### src/rtl/uart_pkg.sv
// uart_pkg: shared UART types and constants for the button sequencer and serializer
package uart_pkg;
    typedef enum logic [2:0] {IDLE, START, DATA, PARITY, STOP} tx_state_t;
    localparam int UART_DATA_BITS = 8;
    localparam logic UART_IDLE_LEVEL = 1'b1;
    localparam logic [7:0] DEF_BASE_CHAR = 8'h61;
    localparam logic [7:0] DEF_IDLE_CHAR = 8'h2E;
endpackage

### src/rtl/uart_tx_serializer.sv
// uart_tx_serializer: valid/ready byte to UART frame transmitter (START, 8 data LSB first, optional PARITY, STOP)
// Ports: clk_i, rst_n_i (async active-low), i_valid/i_data/o_ready byte handshake,
//        o_serial line (idle high), o_active (start..stop), o_done (1-cycle pulse after stop).
// Macro UART_TX_PARITY_EN adds an even parity bit between data and stop.
module uart_tx_serializer import uart_pkg::*; #(
    parameter int CLKS_PER_BIT = 434
) (
    input  logic       clk_i,
    input  logic       rst_n_i,
    input  logic       i_valid,
    input  logic [7:0] i_data,
    output logic       o_ready,
    output logic       o_serial,
    output logic       o_active,
    output logic       o_done
);
    localparam int CW = $clog2(CLKS_PER_BIT + 1);
    tx_state_t      r_state;
    logic [CW-1:0]  r_cnt;
    logic [2:0]     r_idx;
    logic [7:0]     r_shift;
    logic           r_serial, r_active, r_done, w_end;
`ifdef UART_TX_PARITY_EN
    logic           r_par;
`endif
    assign w_end    = r_cnt == CW'(CLKS_PER_BIT - 1);
    assign o_ready  = r_state == IDLE;
    assign o_serial = r_serial;
    assign o_active = r_active;
    assign o_done   = r_done;
    always_ff @(posedge clk_i or negedge rst_n_i) begin
        if (!rst_n_i) begin
            r_state  <= IDLE;
            r_cnt    <= '0;
            r_idx    <= '0;
            r_shift  <= '0;
            r_serial <= UART_IDLE_LEVEL;
            r_active <= 1'b0;
            r_done   <= 1'b0;
`ifdef UART_TX_PARITY_EN
            r_par    <= 1'b0;
`endif
        end else begin
            r_done <= 1'b0;
            r_cnt  <= (r_state == IDLE || w_end) ? '0 : r_cnt + 1'b1;
            case (r_state)
                IDLE: if (i_valid) begin
                    r_state  <= START;
                    r_shift  <= i_data;
                    r_serial <= 1'b0;
                    r_active <= 1'b1;
`ifdef UART_TX_PARITY_EN
                    r_par    <= ^i_data;
`endif
                end
                START: if (w_end) begin
                    r_state  <= DATA;
                    r_serial <= r_shift[0];
                    r_idx    <= '0;
                end
                DATA: if (w_end) begin
                    if (r_idx == 3'(UART_DATA_BITS - 1)) begin
`ifdef UART_TX_PARITY_EN
                        r_state  <= PARITY;
                        r_serial <= r_par;
`else
                        r_state  <= STOP;
                        r_serial <= UART_IDLE_LEVEL;
`endif
                    end else begin
                        r_serial <= r_shift[1];
                        r_shift  <= r_shift >> 1;
                        r_idx    <= r_idx + 1'b1;
                    end
                end
`ifdef UART_TX_PARITY_EN
                PARITY: if (w_end) begin
                    r_state  <= STOP;
                    r_serial <= UART_IDLE_LEVEL;
                end
`endif
                STOP: if (w_end) begin
                    r_state  <= IDLE;
                    r_active <= 1'b0;
                    r_done   <= 1'b1;
                end
                default: r_state <= IDLE;
            endcase
        end
    end
endmodule

### src/rtl/uart_btn_tx_seq.sv
// uart_btn_tx_seq: debounced button presses and idle heartbeats queued in a FIFO and sent over UART
// Ports: clk_i, rst_n_i (async active-low), button_i raw buttons, uart_tx_data_o/active_o/done_o
//        serial line and status, fifo_full_o queue full, drop_o 1-cycle pulse on a lost character.
// Macro UART_TX_PARITY_EN (in uart_tx_serializer) selects 8E1 frames instead of 8N1.
module uart_btn_tx_seq import uart_pkg::*; #(
    parameter int         NUM_BUTTONS     = 4,
    parameter int         CLKS_PER_BIT    = 434,
    parameter int         FIFO_DEPTH      = 8,
    parameter int         DEBOUNCE_CYCLES = 250_000,
    parameter logic [7:0] BASE_CHAR       = DEF_BASE_CHAR,
    parameter int         IDLE_SEND_RATE  = 150_000_000,
    parameter logic [7:0] IDLE_CHAR       = DEF_IDLE_CHAR
) (
    input  logic                   clk_i,
    input  logic                   rst_n_i,
    input  logic [NUM_BUTTONS-1:0] button_i,
    output logic                   uart_tx_data_o,
    output logic                   uart_tx_active_o,
    output logic                   uart_tx_done_o,
    output logic                   fifo_full_o,
    output logic                   drop_o
);
    localparam int AW = $clog2(FIFO_DEPTH);
    localparam int DW = $clog2(DEBOUNCE_CYCLES + 1);
    logic [NUM_BUTTONS-1:0] r_s1, r_s2, r_lvl, r_arm, r_pend, w_acc, w_clr;
    logic [DW-1:0]          r_db [NUM_BUTTONS];
    logic [1:0]             r_vld;
    logic [7:0]             r_mem [FIFO_DEPTH];
    logic [AW-1:0]          r_wp, r_rp;
    logic [AW:0]            r_cnt;
    logic [3:0]             w_idx;
    logic [7:0]             w_wdata;
    logic                   r_drop, w_req, w_hb, w_wr_req, w_wr, w_rd, w_empty, w_ready, w_quiet;
    always_comb begin
        w_idx = '0;
        w_acc = '0;
        for (int k = NUM_BUTTONS - 1; k >= 0; k--) if (r_pend[k]) w_idx = 4'(k);
        for (int k = 0; k < NUM_BUTTONS; k++)
            w_acc[k] = (r_s2[k] != r_lvl[k]) && (r_db[k] == DW'(DEBOUNCE_CYCLES - 1));
    end
    assign w_req       = |r_pend;
    assign w_clr       = w_req ? NUM_BUTTONS'(1) << w_idx : '0;
    assign w_wr_req    = w_req | w_hb;
    assign w_wdata     = w_req ? BASE_CHAR + 8'(w_idx) : IDLE_CHAR;
    assign fifo_full_o = r_cnt == (AW + 1)'(FIFO_DEPTH);
    assign w_empty     = r_cnt == '0;
    assign w_wr        = w_wr_req & ~fifo_full_o;
    assign w_rd        = w_ready & ~w_empty;
    assign w_quiet     = w_empty & w_ready & ~w_req & ~|r_lvl;
    assign drop_o      = r_drop;
    // r_arm blocks a press edge until the button has been seen released after reset,
    // so a button held through reset never queues a character.
    always_ff @(posedge clk_i or negedge rst_n_i) begin
        if (!rst_n_i) begin
            {r_s1, r_s2, r_lvl, r_arm, r_pend} <= '0;
            r_vld  <= '0;
            r_drop <= 1'b0;
            for (int k = 0; k < NUM_BUTTONS; k++) r_db[k] <= '0;
        end else begin
            r_s1   <= button_i;
            r_s2   <= r_s1;
            r_vld  <= {r_vld[0], 1'b1};
            r_arm  <= r_arm | ({NUM_BUTTONS{r_vld[1]}} & ~r_s2 & ~r_lvl);
            r_pend <= (r_pend & ~w_clr) | (w_acc & r_s2 & r_arm);
            r_drop <= w_wr_req & fifo_full_o;
            for (int k = 0; k < NUM_BUTTONS; k++) begin
                if (w_acc[k]) r_lvl[k] <= r_s2[k];
                r_db[k] <= (w_acc[k] || r_s2[k] == r_lvl[k]) ? '0 : r_db[k] + 1'b1;
            end
        end
    end
    always_ff @(posedge clk_i or negedge rst_n_i) begin
        if (!rst_n_i) begin
            r_wp  <= '0;
            r_rp  <= '0;
            r_cnt <= '0;
            for (int k = 0; k < FIFO_DEPTH; k++) r_mem[k] <= '0;
        end else begin
            if (w_wr) begin
                r_mem[r_wp] <= w_wdata;
                r_wp        <= r_wp + 1'b1;
            end
            if (w_rd) r_rp <= r_rp + 1'b1;
            r_cnt <= r_cnt + (AW + 1)'(w_wr) - (AW + 1)'(w_rd);
        end
    end
    if (IDLE_SEND_RATE > 0) begin : g_hb
        localparam int HW = $clog2(IDLE_SEND_RATE + 1);
        logic [HW-1:0] r_hb;
        assign w_hb = w_quiet && r_hb == HW'(IDLE_SEND_RATE - 1);
        always_ff @(posedge clk_i or negedge rst_n_i) begin
            if (!rst_n_i) r_hb <= '0;
            else r_hb <= (!w_quiet || w_hb) ? '0 : r_hb + 1'b1;
        end
    end else begin : g_no_hb
        assign w_hb = 1'b0;
    end
    uart_tx_serializer #(.CLKS_PER_BIT(CLKS_PER_BIT)) u_ser (
        .clk_i    (clk_i),
        .rst_n_i  (rst_n_i),
        .i_valid  (~w_empty),
        .i_data   (r_mem[r_rp]),
        .o_ready  (w_ready),
        .o_serial (uart_tx_data_o),
        .o_active (uart_tx_active_o),
        .o_done   (uart_tx_done_o)
    );
endmodule
### config.mk
export PLATFORM = asap7
export DESIGN_NAME = uart_btn_tx_seq
export DESIGN_NICKNAME = d
export VERILOG_FILES = /design/src/rtl/uart_pkg.sv /design/src/rtl/uart_tx_serializer.sv /design/src/rtl/uart_btn_tx_seq.sv
export SDC_FILE = /design/constraint.sdc
export NUM_CORES = 1
export LEC_CHECK = 0
export ABC_AREA = 1
export BUFFER_PORTS_ARGS = -buffer_cell BUFx2_ASAP7_75t_R
export CORE_AREA = 0.5 0.5 20.5 25.7
export CORNER = TC
export CTS_CLUSTER_SIZE = 24
export DETAILED_ROUTE_END_ITERATION = 8
export DIE_AREA = 0 0 21 26.2
export PLACE_DENSITY = 0.54
export SLEW_MARGIN = 20
export SYNTH_ARGS = -nofsm -noshare
export SYNTH_HDL_FRONTEND = slang
export SYNTH_HIERARCHICAL = 1
export SYNTH_MINIMUM_KEEP_SIZE = 0
export SYNTH_SLANG_ARGS = --single-unit
### constraint.sdc
# times in ps, capacitances in fF
create_clock -name clk_i -period 566 [get_ports clk_i]
set_input_delay 113.2 -clock clk_i [delete_from_list [all_inputs] [get_ports clk_i]]
set_output_delay 113.2 -clock clk_i [all_outputs]
set_load 10 [all_outputs]
==> reports/metrics.cfg, run 1 <==
[outcome]
outcome = finished clean

[floorplanning]
initial_core_util = 0.3460
die_height_um = 26.20
die-area_um2 = 550.2
core_um2 = 500.3
row_count = 93
die_w_um = 21
io_pins = 11

[finish]
drive_gt1_frac = 0.1348
layout_common_cells = TIEHIx1 (208), DFFASRHQNx1 (207), INVx1 (191), NAND2x1 (137), NOR2x1 (99)
fin_cells = 1610
num-nets-final = 1423
syn_to_final_growth_pct = 10.56
n_antenna_cell = 0
final_common_cell = TIEHIx1
fillCellCount = 2495

[placement]
globalplace.congestion = 0.5535
dp_hpwl_mm = 2.015
portBuffers = 10
dp.cells = 1586

[global_routing]
grt_pass1_wl_mm = 4.814
grt_pass1_vias = 9874
grtUsageTotal = 0.06608
grt_max_degree = 95
grt_overflow = 0

[critical_path]
critPathRequiredTime_ps = 625
cp-end-kind = flop
critPathKind = flop to flop
rr_startpoint = r_pend[1]$_DFF_PN0_
startpoint_type = flop
crit_fanout = 23
critPathArrivalTime_ps = 513
critPathLaunch = r_pend[1]$_DFF_PN0_

[synthesis]
yosys_warnings = 33
ys_ff_latch = 207
synthCells = 1217
synth_ff_type = DFFASRHQNx1
syn_area_per_cell_um2 = 0.1422
synth_simple_gate_area_frac = 0.3119
async_flop_share = 1.000
syn_area_um2 = 173.1
synthXorXnorAreaFrac = 0.01668
synth-adder-area-share = 0.001179
synth-seq-area-share = 0.4533
synth_compound_area_frac = 0.1446
synth_cell_types = 42
synth_comb_area_leader = simple AND/OR/NAND/NOR gates

[clocking]
clkSinkCount = 207
h-tree-depth = 1
cts_setup_buffers = 0
post_cts_resized = 0
cts_hold_buf = 0
insertion_delay_ps = 83
clk_pin_slew_ps = 17
clk_path_buf_depth = 3
cts-buffers-inserted = 14
cts_tree = built
clockRootBuffer = BUFx8

[route]
wl_mm = 2.907
dr_wl_m3_mm = 1.574
ant_nets = 0
post_drt_wl_per_cell_um = 1.806
wl_m2_mm = 1.178
drc = 0
drt_iter0_markers = 170
top_layer_used = M5
route.vias.total = 10460
m4_length_um = 110
avgViaCountPerCell = 6.494
detail_route.first_pass.iterations = 4

[sta]
min_period_over_period = 0.8014
grt_setup_unrepaired = false
max_clock_freq_ghz = 2.205
hold_viol_final = 0
setup_violations = 0
period_needed_ps = 453.6
skew_ps = 7.651
slew_headroom = 0.3977
worst_slew_pin_slew_ps = 192.7
maxSlewViolCount = 0
setup_tns_ps = 0

[worst_hold_path]
min_path_type = input port to flop
hp-start = button_i[2]

[flow_run]
cap_viol_max_count = 0

[pwr]
peakVddDrop_v = 0.002869
power_leakage_nw = 134.4
power_density_mw_per_mm2 = 3383

final timing paths:
kind / end / slack, ps / cells after the start
worst max register to register: r_mem[16]$_DFFE_PN0P_ / 112 / 9
max in group asynchronous: g_hb.r_hb[14]$_DFF_PN0_ / 375 / 2
worst min register to register: r_s2[0]$_DFF_PN0_ / 42 / 1
worst max-delay path: r_mem[16]$_DFFE_PN0P_ / 112 / 9
min in group asynchronous: u_ser/r_cnt[8]$_DFF_PN0_ / 43 / 1
worst min-delay path: r_s1[2]$_DFF_PN0_ / 30 / 1
metal layers:
metal  up-vias  track usage
M1        4098            -
M2        6117       0.1508
M3         212       0.1479
M4          29     0.009004
M5           0      0.01176
M6           0            0
M7           -            0
stage by stage:
step                setup WS [ps]  power (mW)    util  area, µm²  hold WS, ps
floorplan                   196.1      0.2789       -      182.2        46.63
global placement            121.0      0.2898  0.3710      185.6        46.80
detailed placement          112.1      0.2900  0.3710      185.6        47.36
CTS                         112.2      0.6566  0.3825      191.4        25.99
global route                93.65      0.6710  0.3825      191.4        22.45
finish                      112.4      0.6474  0.3825      191.4        29.88
synth_stat cells, drive strengths merged, types with 2 or more instances:
master     count  share of area
AND2          45          0.023
AND3          84          0.042
AND4          17          0.010
AND5           6         0.0040
AO21          41          0.021
AO221         10         0.0084
AOI21         26          0.018
BUF           39          0.019
DFFASRHQN    207           0.45
INV          202          0.052
NAND2        155          0.084
NAND3         68          0.064
NOR2         104          0.054
NOR3          15          0.015
OA21          39          0.023
OA22           5         0.0042
OAI21         96          0.065
OAI22          2         0.0017
OR2            9         0.0045
OR3           17         0.0086
OR4            3         0.0018
TIEHI          2        0.00051
XNOR2          4         0.0037
XOR2          14          0.013
worst max-delay path, stage by stage (launching register included):
cell,delay (ps)
DFFASRHQNx1,78
NAND2x2,18
NOR2x2,36
AND2x4,47
INVx3,29
AOI21x1,51
NOR2x2,38
NAND2x2,73
OAI21x1,30
NAND2x2,19
power by group:
part / switching [mW] / internal (mW) / total, mW / leakage (nW)
registers: 0.00265 / 0.250 / 0.253 / 30.2
logic: 0.0249 / 0.00554 / 0.0305 / 95.4
clock network: 0.157 / 0.206 / 0.364 / 8.74
total: 0.185 / 0.462 / 0.647 / 134
flip-flops by register name (all words and copies together) (netlist names), 8 cells and up:
signal         flops
u_ser/r_shift      8
g_hb.r_hb         28
r_mem             48
u_ser/r_cnt        9
r_db              72
final cells by class:
cell class / instances / area [µm²] / share of cell area
Sequential cell: 207 / 78.47 / 0.4100
Clock buffer: 22 / 5.584 / 0.02918
Multi-Input combinational cell: 766 / 82.11 / 0.4290
Inverter: 202 / 9.040 / 0.04723
Timing Repair Buffer: 15 / 1.414 / 0.007389
Clock inverter: 2 / 0.1604 / 0.0008380
Tie cell: 210 / 9.185 / 0.04799
Tap cell: 186 / 5.424 / 0.02834
cells by family after synthesis:
| logic type | after synthesis |
|---|---|
| AOI/OAI and AO/OA | 224 |
| xor gates and xnor gates | 18 |
| adders and majority gates | 1 |
| buffers and inverters | 241 |
| DFF | 207 |
| other | 3 |
| and+or+nand+nor | 523 |
Power figures use the tool's default switching activity.
==> inputs of run 2 (changes only) <==
clock period = 470 ps   (was 566 ps; I/O delays follow)
==> reports/metrics.cfg, run 2 (synthesis results as in run 1) <==
[finish]
top_register = r_db
multiInputGateArea_um2 = 82.11  ; unchanged
fin_area_um2 = 193.4  ; +1.1%
fin_cells = 1623  ; +0.81%
num-nets-final = 1436  ; +0.91%
n_antenna_cell = 0  ; unchanged
reg_top3 = r_db (72), r_mem (48), g_hb.r_hb (28)
regArea_um2 = 78.47  ; unchanged
final_common_cell = TIEHIx1
post-route-util = 0.3866  ; +0.004050
fillCellCount = 2475  ; -0.80%
drive_gt1_frac = 0.1427  ; +0.007827
syn_to_final_growth_pct = 11.73
largest_register_ffs = 72  ; unchanged
layout_common_cells = TIEHIx1 (208), DFFASRHQNx1 (207), INVx1 (191), NAND2x1 (137), NOR2x1 (99)

[clocking]
cts_setup_buffers = 0  ; unchanged
insertion_delay_ps = 82  ; about the same
cts_tree = built
clockRootBuffer = BUFx8
clk_path_buf_depth = 3  ; unchanged
h-tree-depth = 1  ; unchanged
post_cts_resized = 0  ; unchanged
cts-buffers-inserted = 14  ; unchanged
cts_hold_buf = 0  ; unchanged
clk_pin_slew_ps = 16  ; about the same
clkSinkCount = 207  ; unchanged

[sta]
grt_setup_unrepaired = false
hold_viol_final = 0  ; unchanged
worst_slew_pin_slew_ps = 154.5  ; -38.20 ps
setup_violations = 0  ; unchanged
maxSlewViolCount = 0  ; unchanged
skew_ps = 8.076  ; +0.4255 ps
period_needed_ps = 431.0  ; -22.60 ps
setup_tns_ps = 0  ; unchanged
max_clock_freq_ghz = 2.320  ; +5.2%
min_period_over_period = 0.9170  ; +0.1156
slew_headroom = 0.5171  ; +0.1194

[critical_path]
critPathLaunch = u_ser/r_state[2]$_DFFE_PN0P_
crit_top_cell = NAND2x2
cpPeakStageDelay_ps = 78  ; about the same
critPathArrivalTime_ps = 490  ; -23 ps
crit_chain = NAND2x2 > NOR2x2 > AND3x1 > AND3x1 > AOI21x1 > NOR2x2 > NAND2x2 > OAI21x1 > NAND2x2
critPathRequiredTime_ps = 529  ; -96 ps
critPathKind = flop to flop
cp-end-kind = flop
crit_fanout = 23  ; unchanged
startpoint_type = flop
crit_slowest_cell = DFFASRHQNx1
rr_startpoint = u_ser/r_state[2]$_DFFE_PN0P_

[pwr]
power_leakage_nw = 138.3  ; +2.9%
power_uw = 788.2  ; +22%
power_density_mw_per_mm2 = 4075  ; +20%
peakVddDrop_v = 0.003241  ; +13%

[floorplanning]
core_um2 = 500.3  ; unchanged
die_height_um = 26.20  ; unchanged
die_w_um = 21  ; unchanged
die-area_um2 = 550.2  ; unchanged
initial_core_util = 0.3460  ; unchanged
io_pins = 11  ; unchanged
row_count = 93  ; unchanged

[route]
wl_mm = 2.934  ; +0.93%
post_drt_wl_per_cell_um = 1.808  ; +0.12%
route.vias.total = 10450  ; -0.11%
ant_nets = 0  ; unchanged
detail_route.first_pass.iterations = 4  ; unchanged
drc = 0  ; unchanged
drt_iter0_markers = 183  ; +7.6%
avgViaCountPerCell = 6.436  ; -0.91%

[global_routing]
grt_pass1_wl_mm = 4.875  ; +1.3%
grtUsageTotal = 0.06671  ; +0.0006328
grt_pass1_vias = 9897  ; +0.23%
grt_max_degree = 121  ; +27%
grt_overflow = 0  ; unchanged

[placement]
placed_cell_area_um2 = 186.7  ; +0.55%
portBuffers = 10  ; unchanged
globalplace.congestion = 0.5340  ; -3.5%
dp.cells = 1597  ; +0.69%
dp_hpwl_mm = 2.040  ; +1.3%

[flow_run]
cap_viol_max_count = 0  ; unchanged

[worst_hold_path]
min_path_type = input port to asynchronous set/reset pin

[outcome]
outcome = finished clean

run 2: changes by cell type in the layout (fill, tap and decap cells not counted), moves of 2 or more:
cell,delta
BUFx24,+2
BUFx8,+2
BUFx3,+9
BUFx10,-2
BUFx6f,+3
run 2: through the flow:
stage,hold slack [ps],setup WS (ps)
6_report,6.974,39.01
4_1_cts,8.245,41.40
3_3_place_gp,46.85,49.10
5_1_grt,1.390,21.12
2_1_floorplan,46.63,100.1
3_5_place_dp,46.97,43.87
run 2: critical path, delay by kind of cell, from the launching register on:
| kind | cells | cell delay (ps) |
|---|---|---|
| AO/OA/AOI/OAI | 2 | 74 |
| flip-flops | 1 | 78 |
| AND/OR/NAND/NOR | 7 | 247 |
run 2: cell type report:
class,count,share of cell area
Inverter,202,0.04674
Clock buffer,22,0.02925
Multi-Input combinational cell,766,0.4245
Sequential cell,207,0.4057
Clock inverter,2,0.001131
Timing Repair Buffer,28,0.01711
Tap cell,186,0.02804
Tie cell,210,0.04749
run 2: path summary, 6_finish.rpt:
kind / endpoint / slack (ps) / depth (start not counted)
max: r_mem[16]$_DFFE_PN0P_ / 39 / 9
min: u_ser/r_cnt[7]$_DFF_PN0_ / 7 / 1
max reg2reg: r_mem[16]$_DFFE_PN0P_ / 39 / 9
min reg2reg: r_s2[2]$_DFF_PN0_ / 44 / 1
max in group asynchronous: g_hb.r_hb[21]$_DFF_PN0_ / 325 / 3
min in group clk_i: r_s1[3]$_DFF_PN0_ / 12 / 1
run 2: power by group:
group	leakage (nW)	internal (mW)	total, mW	switching (mW)
Combinational	99.1	0.00905	0.0396	0.0304
Clock	8.94	0.253	0.444	0.191
Sequential	30.2	0.302	0.305	0.00318
Total	138	0.563	0.788	0.225
run 2: layer usage:
metal,routed length (µm),up-vias,share of wire,GRT usage
M7,0,-,0,0
M6,0,0,0,0
M5,46,0,0.016,0.01169
M4,110,30,0.037,0.007646
M3,1596,222,0.54,0.1491
M2,1182,6070,0.40,0.1539
M1,-,4123,-,-
==> inputs of run 3 (changes only) <==
ABC_CLOCK_PERIOD_IN_PS = 470   (was unset)
CELL_PAD_IN_SITES_DETAIL_PLACEMENT = 1   (was unset)
CELL_PAD_IN_SITES_GLOBAL_PLACEMENT = 2   (was unset)
PLACE_DENSITY = 0.7   (was 0.54)
SKIP_CTS_REPAIR_TIMING = 1   (was unset)
==> reports/metrics.cfg, run 3 (synthesis results as in run 1) <==
[outcome]
outcome = finished clean

[finish]
syn_to_final_growth_pct = 11.03
final_common_cell = TIEHIx1
post-route-util = 0.3841  ; -0.002448
num-nets-final = 1435  ; -0.070%
fin_cells = 1621  ; -0.12%
n_antenna_cell = 0  ; unchanged
drive_gt1_frac = 0.1415  ; -0.001195
top_register = r_db
layout_common_cells = TIEHIx1 (208), DFFASRHQNx1 (207), INVx1 (191), NAND2x1 (137), NOR2x1 (99)
reg_top3 = r_db (72), r_mem (48), g_hb.r_hb (28)
largest_register_ffs = 72  ; unchanged
fin_area_um2 = 192.2  ; -0.63%

[global_routing]
grtUsageTotal = 0.07243  ; +0.005721
grt_pass1_wl_mm = 5.246  ; +7.6%
grt_overflow = 0  ; unchanged
grt_max_degree = 73  ; -40%
grt_pass1_vias = 10480  ; +5.9%

[pwr]
power_leakage_nw = 136.5  ; -1.3%
peakVddDrop_v = 0.002811  ; -13%
power_uw = 765.6  ; -2.9%
power_density_mw_per_mm2 = 3983  ; -2.2%

[clocking]
h-tree-depth = 1  ; unchanged
clockRootBuffer = BUFx8
clk_path_buf_depth = 3  ; unchanged
cts_tree = built
insertion_delay_ps = 84  ; about the same
clkSinkCount = 207  ; unchanged
clk_pin_slew_ps = 16  ; about the same
cts-buffers-inserted = 14  ; unchanged

[sta]
period_needed_ps = 416.5  ; -14.51 ps
grt_setup_unrepaired = false
setup_tns_ps = 0  ; unchanged
max_clock_freq_ghz = 2.401  ; +3.5%
min_period_over_period = 0.8861  ; -0.03088
hold_slack_ps = 11.61  ; +4.633 ps
setup_slack_ps = 53.52  ; +14.51 ps
maxSlewViolCount = 0  ; unchanged
worst_slew_pin_slew_ps = 197.6  ; +43.02 ps
setup_violations = 0  ; unchanged
hold_viol_final = 0  ; unchanged
skew_ps = 8.396  ; +0.3201 ps
slew_headroom = 0.3826  ; -0.1344

[critical_path]
crit_chain = NAND2x2 > NOR2x2 > AND3x1 > AND3x1 > AOI21x1 > NOR2x2 > NAND2x2 > BUFx3 > OAI21x1 > NAND2x2
critical_path.endpoint = r_mem[6]$_DFFE_PN0P_
crit_slowest_cell = DFFASRHQNx1
critPathArrivalTime_ps = 476  ; -14 ps
cpPeakStageDelay_ps = 78  ; about the same
rr_worst_depth = 10  ; +1
critPathRequiredTime_ps = 529  ; about the same
critPathLaunch = u_ser/r_state[2]$_DFFE_PN0P_
crit_fanout = 8  ; -65%
reg2reg_to = r_mem[6]$_DFFE_PN0P_
crit_top_cell = NAND2x2
critPathKind = flop to flop
startpoint_type = flop
rr_startpoint = u_ser/r_state[2]$_DFFE_PN0P_
rrSetupSlack_ps = 54  ; +15 ps
cp-end-kind = flop

[route]
avgViaCountPerCell = 6.572  ; +2.1%
wl_mm = 3.180  ; +8.4%
top_layer_used = M5
route.vias.total = 10650  ; +2.0%
dr_wl_m3_mm = 1.751  ; +9.7%
ant_nets = 0  ; unchanged
drc = 0  ; unchanged
drt_iter0_markers = 201  ; +9.8%
wl_m2_mm = 1.277  ; +8.0%
m4_length_um = 107  ; -2.7%
post_drt_wl_per_cell_um = 1.962  ; +8.5%
detail_route.first_pass.iterations = 3  ; -1

[floorplanning]
core_um2 = 500.3  ; unchanged
initial_core_util = 0.3460  ; unchanged
row_count = 93  ; unchanged
die_w_um = 21  ; unchanged
die-area_um2 = 550.2  ; unchanged
io_pins = 11  ; unchanged
die_height_um = 26.20  ; unchanged

[worst_hold_path]
min_path_type = input port to asynchronous set/reset pin

[placement]
placed_cell_area_um2 = 186.8  ; about the same
dp_hpwl_mm = 2.239  ; +9.8%
dp.cells = 1598  ; +0.063%
dp_slack_ps = 53.53  ; +9.656 ps
portBuffers = 10  ; unchanged
globalplace.congestion = 0.5342  ; about the same

[flow_run]
cap_viol_max_count = 0  ; unchanged

==> run 3: cell types whose count changed in the layout (fill, tap and decap cells not counted), sizes merged <==
| cell | change |
|---|---|
| BUF | -1 |
| INV | -1 |
==> run 3: worst min path at each step <==
stage                             startpoint                        to  slack, ps
after floorplan            r_s1[0]$_DFF_PN0_         r_s2[0]$_DFF_PN0_         47
final                                rst_n_i  u_ser/r_cnt[7]$_DFF_PN0_         12
after CTS                        button_i[3]         r_s1[3]$_DFF_PN0_          9
after detailed placement   r_s1[2]$_DFF_PN0_         r_s2[2]$_DFF_PN0_         47
after global routing             button_i[1]         r_s1[1]$_DFF_PN0_          8
after global placement    r_vld[0]$_DFF_PN0_        r_vld[1]$_DFF_PN0_         47
==> run 3: worst max-delay path: cells and delay by family (launching register included) <==
kind / cells / cell delay (ps)
simple gates: 7 / 209
flops: 1 / 78
compound gates: 2 / 60
buf+inv: 1 / 39
==> run 3: where the power goes <==
part	total [mW]	switching [mW]	internal (mW)
Clock	0.423	0.188	0.235
Sequential	0.305	0.00316	0.302
Combinational	0.0374	0.0305	0.00680
Total	0.766	0.222	0.543
==> run 3: final cells by class <==
type	count	area [µm²]
clock inverters	1	0.1166
inverters	202	9.040
clock buffers	22	5.322
well taps	186	5.424
multi-input cells	766	82.11
repair buffers	27	2.522
fillers	2990	308.1
tie cells	210	9.185
flip-flops and latches	207	78.47
==> run 3: metal layers <==
layer / vias up / GRT usage
M4: 29 / 0.009576
M5: 0 / 0.01117
M1: 4120 / -
M2: 6323 / 0.1614
M3: 182 / 0.1668
M6: 0 / 0
M7: - / 0
